File: config.mk
export PLATFORM = ihp-sg13g2
export DESIGN_NAME = sobol_seq_gen
export DESIGN_NICKNAME = d
export VERILOG_FILES = /design/src/rtl/sobol_pkg.sv /design/src/rtl/sobol_seq_gen_trailing_ones.sv /design/src/rtl/sobol_seq_gen.sv
export SDC_FILE = /design/constraint.sdc
export NUM_CORES = 2
export LEC_CHECK = 0
export ABC_AREA = 1
export BUFFER_PORTS_ARGS = -buffer_cell sg13g2_buf_1
export CAP_MARGIN = 20
export CORE_MARGIN = 20
export CORE_UTILIZATION = 56
export CTS_BUF_LIST = sg13g2_buf_16
export DETAILED_ROUTE_END_ITERATION = 8
export GPL_ROUTABILITY_DRIVEN = 0
export PLACE_DENSITY = 0.81
export SLEW_MARGIN = 20
export SYNTH_ARGS = -nofsm -noshare
export SYNTH_HDL_FRONTEND = slang
export SYNTH_SLANG_ARGS = --single-unit
File: constraint.sdc
create_clock -name clk_i -period 2.9 [get_ports clk_i]
set_input_delay 0.29 -clock clk_i [delete_from_list [all_inputs] [get_ports clk_i]]
set_output_delay 0.29 -clock clk_i [all_outputs]
set_load 0.02 [all_outputs]
File: src/rtl/sobol_pkg.sv
// Shared constants, FSM state type and default direction numbers for the Sobol generator.
// Optional build macro used by the top level: SOBOL_SKIP_ZERO_EN.
package sobol_pkg;

    localparam int WIDTH = 32;
    localparam int IDX_W = 5;
    localparam int CNT_W = 32;

    typedef enum logic [1:0] {
        IDLE = 2'd0,
        RUN  = 2'd1,
        DONE = 2'd2
    } state_t;

    // v[k] = 1 << (WIDTH-1-k): the van der Corput direction numbers
    function automatic logic [WIDTH-1:0] default_dir(input logic [IDX_W-1:0] k);
        logic [WIDTH-1:0] msb;
        msb = {1'b1, {(WIDTH-1){1'b0}}};
        return msb >> k;
    endfunction

endpackage

File: src/rtl/sobol_seq_gen_trailing_ones.sv
// Trailing-ones counter: index of the lowest zero bit of n, selecting the direction number.
module sobol_seq_gen_trailing_ones
    import sobol_pkg::*;
(
    input  logic [WIDTH-1:0] n_i,
    output logic [IDX_W-1:0] c_o
);

    // Scan from MSB down so the lowest zero wins; all-ones is unreachable in use.
    always_comb begin
        c_o = '0;
        for (int i = WIDTH-1; i >= 0; i--) begin
            if (!n_i[i]) begin
                c_o = IDX_W'(i);
            end
        end
    end

endmodule

File: src/rtl/sobol_seq_gen.sv
// Single-dimension Gray-code Sobol sample generator with a valid/ready output.
// Build macro SOBOL_SKIP_ZERO_EN suppresses the always-zero first sample x_0.
module sobol_seq_gen
    import sobol_pkg::*;
(
    input  logic             clk_i,
    input  logic             rst_i,
    input  logic             dir_we_i,
    input  logic [IDX_W-1:0] dir_addr_i,
    input  logic [WIDTH-1:0] dir_data_i,
    input  logic             start_i,
    input  logic [CNT_W-1:0] num_samples_i,
    output logic             out_valid_o,
    input  logic             out_ready_i,
    output logic [WIDTH-1:0] out_data_o,
    output logic             busy_o,
    output logic             done_o
);

    state_t           state_q, state_d;
    logic [WIDTH-1:0] x_q, x_d;
    logic [CNT_W-1:0] n_q, n_d;
    logic [CNT_W-1:0] num_q, num_d;
    logic [WIDTH-1:0] dir_q [WIDTH];
    logic [IDX_W-1:0] c;
    logic             hs;
    logic             last;
    logic [CNT_W-1:0] n_start;
    logic [WIDTH-1:0] x_start;

    sobol_seq_gen_trailing_ones u_tones (
        .n_i (n_q[WIDTH-1:0]),
        .c_o (c)
    );

    assign hs = (state_q == RUN) && out_ready_i;

`ifdef SOBOL_SKIP_ZERO_EN
    // x_1 = v[0]; forward a same-cycle write so it is not lost to the precompute.
    assign x_start = (dir_we_i && (dir_addr_i == '0)) ? dir_data_i : dir_q[0];
    assign n_start = CNT_W'(1);
    assign last    = (n_q == num_q);
`else
    assign x_start = '0;
    assign n_start = '0;
    assign last    = (n_q == (num_q - CNT_W'(1)));
`endif

    always_comb begin
        state_d = state_q;
        x_d     = x_q;
        n_d     = n_q;
        num_d   = num_q;
        case (state_q)
            IDLE: begin
                if (start_i && (num_samples_i != '0)) begin
                    state_d = RUN;
                    num_d   = num_samples_i;
                    n_d     = n_start;
                    x_d     = x_start;
                end
            end
            RUN: begin
                if (hs) begin
                    if (last) begin
                        state_d = DONE;
                    end else begin
                        x_d = x_q ^ dir_q[c];
                        n_d = n_q + CNT_W'(1);
                    end
                end
            end
            DONE:    state_d = IDLE;
            default: state_d = IDLE;
        endcase
    end

    always_ff @(posedge clk_i) begin
        if (rst_i) begin
            state_q <= IDLE;
            x_q     <= '0;
            n_q     <= '0;
            num_q   <= '0;
        end else begin
            state_q <= state_d;
            x_q     <= x_d;
            n_q     <= n_d;
            num_q   <= num_d;
        end
    end

    always_ff @(posedge clk_i) begin
        if (rst_i) begin
            for (int k = 0; k < WIDTH; k++) begin
                dir_q[k] <= default_dir(IDX_W'(k));
            end
        end else if ((state_q == IDLE) && dir_we_i) begin
            dir_q[dir_addr_i] <= dir_data_i;
        end
    end

    assign out_valid_o = (state_q == RUN);
    assign out_data_o  = x_q;
    assign busy_o      = (state_q != IDLE);
    assign done_o      = (state_q == DONE);

endmodule
==> results summary <==
Input and output buffers added on the ports amount to about 110. The flow ran to the end, but the final reports show violations. The worst setup path is launched from a flip-flop. The total wirelength of the detailed-routed design came out at about 250 mm. Setup violations remaining at the end of the flow were counted as 66. The final worst-path setup slack is -0.277 ns. The floorplan step set the die width to between 400 and 500 um. The total power after layout came out at roughly 0.038 W. The number of routed nets with antenna violations came out at 0.

For this block, the initial DRC count from the detailed router was roughly 3900. The placement-stage cell area is 0.114 mm2. The core region is approximately 0.18 mm2. Clock tree synthesis selected as its root buffer the cell buf_16. In the global route stage, Metal4 resource usage came out at 0.0104. The die is between 400 and 500 um tall. The sum of overflow across all layers after global routing came out at 0. Among the stages of the critical path, the cell type that occurs most often is nor2_2. The first global-routing pass estimated ~370 mm of wire. The layer with the highest usage after global routing is Metal2. The total I/O pin count is approximately 110. The detail-routed via count per cell is approximately 6.2. The H-tree depth came out at 5.

The accumulated negative setup slack came out at -12.90 ns. The number of standard-cell rows in the floorplan came out at roughly 110. The most used flip-flop cell after synthesis is dfrbpq_1.

The later-pin clock latency in the skew report came out at just over 0.4 ns. The iteration count of the initial detailed-routing pass came out at 5. Along the worst path, the maximum fanout reaches 8. TritonCTS built the clock tree.

The routing usage on Metal3 is 0.230. Across the routed clock network, the largest skew measured is around 0.010 ns. The number of clock sinks seen by CTS is roughly 1100. In this run the tightest slew margin relative to its limit is 0.733.

The share of the synthesized area in the top cell type came out at 0.545. A synthesized cell averages 15.2 um2. The layout overhead on the synthesized area is 23.8%.

The effective utilization at floorplan is 0.567. The number of warnings reported in the yosys synthesis log is 1. The number of global-route vias before repair came out at 50593. The layout cell share with drive strength beyond 1 is 0.0690.

Clock-pin slew was measured on the worst setup and hold paths at roughly 0.02 ns. Counting I/O delays and the setup requirement, the final critical path takes around 3.2 ns. The final max-slew violation count is 0. Sorting the synthesized cells by area gives the leading types as dfrbpq_1 54%, o21ai_1 14%, nand2_1 11%, buf_1 4.7%, nand3_1 4.4%. The initial antenna violation count is 1. The post-layout instance area came out at ~0.12 mm2.

The reported leakage power is approximately 4200 nW. The required time at the worst-slack endpoint came out at 3.17 ns. The arrival time at the worst endpoint is roughly 3.5 ns. The number of vias after detailed routing came out at between 50000 and 60000. The tightest min-delay check is of the input pin to flip-flop type. The slowest stage cell on the critical path is dfrbpq_2. The max-cap check violation count is 0. In this run, synthesis produced a sequential element count of between 1000 and 1500. The period utilization is 1.10. The detailed-route wire length per cell came out at roughly 30 um. After the last flow step, the layout net total stands at around 8600.

The area of the mapped netlist came out at a little over 0.1 mm2. The max-fanout violation count is 1. The transition at the pin with the smallest max-transition slack is roughly 0.67 ns. The post-route DRC violation count is 0.

The pin count of the biggest net entering global routing came out at 17. The power density of the placed cells came out at between 300 and 400 mW/mm2. The cell type with the largest total area after synthesis is dfrbpq_1. The critical path in this run is classified as flip-flop to flip-flop. The Metal2 track demand over resource in global routing is 0.353.

The HPWL reported at the end of detailed placement came out at 189 mm. The worst hold-check slack came out at roughly 0.09 ns. Counting distinct cell types in the post-synthesis netlist gives 30. The floorplan step defined a die boundary enclosing 0.216 mm2. The repair_antennas step left the layout with diodes totalling 0. The checks that failed: fanout limit, setup timing. For this run, the slowest stage of the critical path takes 0.18 ns. The peak ir drop on the vdd network is around 13000 uV.

The setup slack of the worst register-to-register path came out at -0.28 ns. The cell count after synthesis came out at around 6600. The sequential cell area fraction in the yosys report is 0.545. The sort of element at the end of the critical path is a flip-flop. The number of tap instances came out at 0. TritonCTS created 190 clock buffers. Setup repair after global routing could not meet its margin everywhere.

The clock passes through at most 4 buffers. The total global-route track usage is 0.145. The final hold violation count is 0. For this run, the top clock speed supported by timing is about 310 MHz.
[report_power, final]
group	internal, W	switching [W]
clock	0.0102	0.00493
combinational	0.000515	0.00117
sequential	0.0211	0.0000530
[worst max-delay path, delay by kind of cell, from the launching register on]
kind	cells	cell delay, ns
buffers and inverters	6	0.64
AND/OR/NAND/NOR	19	1.91
AO/OA/AOI/OAI	2	0.21
XOR/XNOR	1	0.11
flip-flops	1	0.18
[area by class of cell]
cell class / instances / area [um2]
clock buffers: 204 / 9250
fillers: 7931 / 53200
inverters: 219 / 1200
multi-input cells: 4613 / 40000
flip-flops and latches: 1122 / 55000
tie cells: 1122 / 8140
repair buffers: 1222 / 11300
[final timing paths]
path         cells past startpoint      endpoint              start
min reg2reg                      2  dir_q[1][22]       dir_q[1][22]
max                             28       n_q[27]           num_q[1]
min                              3     num_q[31]  num_samples_i[31]
max reg2reg                     28       n_q[27]           num_q[1]
[layer usage]
metal | vias to the layer above | routed length, um
Metal5 | - | 774
Metal4 | 51 | 20100
Metal3 | 2593 | 109000
Metal2 | 24313 | 121000
Metal1 | 25473 | -
[cells in the mapped netlist (4+ instances only)]
master,count
nand2_1,1480
nand2_2,8
nor4_1,9
nor2b_1,16
mux2_1,39
nor2_1,161
a21oi_1,219
buf_8,10
nand3_1,490
nor3_1,28
nand2b_1,479
o21ai_1,1577
a22oi_1,32
nand4_1,17
xnor2_1,36
inv_1,219
nor3_2,4
nor2_2,9
buf_4,6
buf_1,649
dfrbpq_1,1122
[through the flow]
step	cells	utilization	worst slack [ns]
CTS	8487	0.698	-0.168
detailed placement	8261	0.643	-0.242
global placement	8261	0.643	-0.180
global route	8502	0.701	-0.646
finish	8502	0.701	-0.277
floorplan	7743	-	-0.197
[sequential cells by signal (all words and copies together), names as in the netlist]
| signal | count |
|---|---|
| out_data_o | 32 |
| n_q | 32 |
| state_q | 2 |
| num_q | 32 |
| dir_q | 1024 |
[cell families (layout without fill, tap and decap cells)]
| logic type | after synthesis | in the layout | synth area share |
|---|---|---|---|
| compound gates | 1832 | 1832 | 0.165 |
| xor+xnor | 37 | 37 | 0.00532 |
| buf+inv | 886 | 1645 | 0.0626 |
| flops | 1122 | 1122 | 0.545 |
| mux | 39 | 39 | 0.00701 |
| other cells | 1 | 1122 | 0.0000719 |
| simple gates | 2705 | 2705 | 0.215 |
[cell usage in the layout (no fill, tap or decap), types with 93 or more instances in the layout]
cell      synthesis  layout
nand2b_1        479     479
nand2_1        1480    1442
buf_16            2     214
nor2_1          161     148
buf_4             6      93
a21oi_1         219     203
tiehi             1    1122
buf_2             0     104
dfrbpq_1       1122    1121
inv_1           219     217
nand3_1         490     490
buf_1           649     936
o21ai_1        1577    1577
[timing repair]
action	in CTS	in global routing
setup buffers	16	15
hold buffers	9	0
endpoints found under the setup margin	65	66
pin swaps	36	54
gates resized for setup	59	73
endpoints found under the hold margin	9	0
No activity file was read; power rests on OpenSTA's default activity.
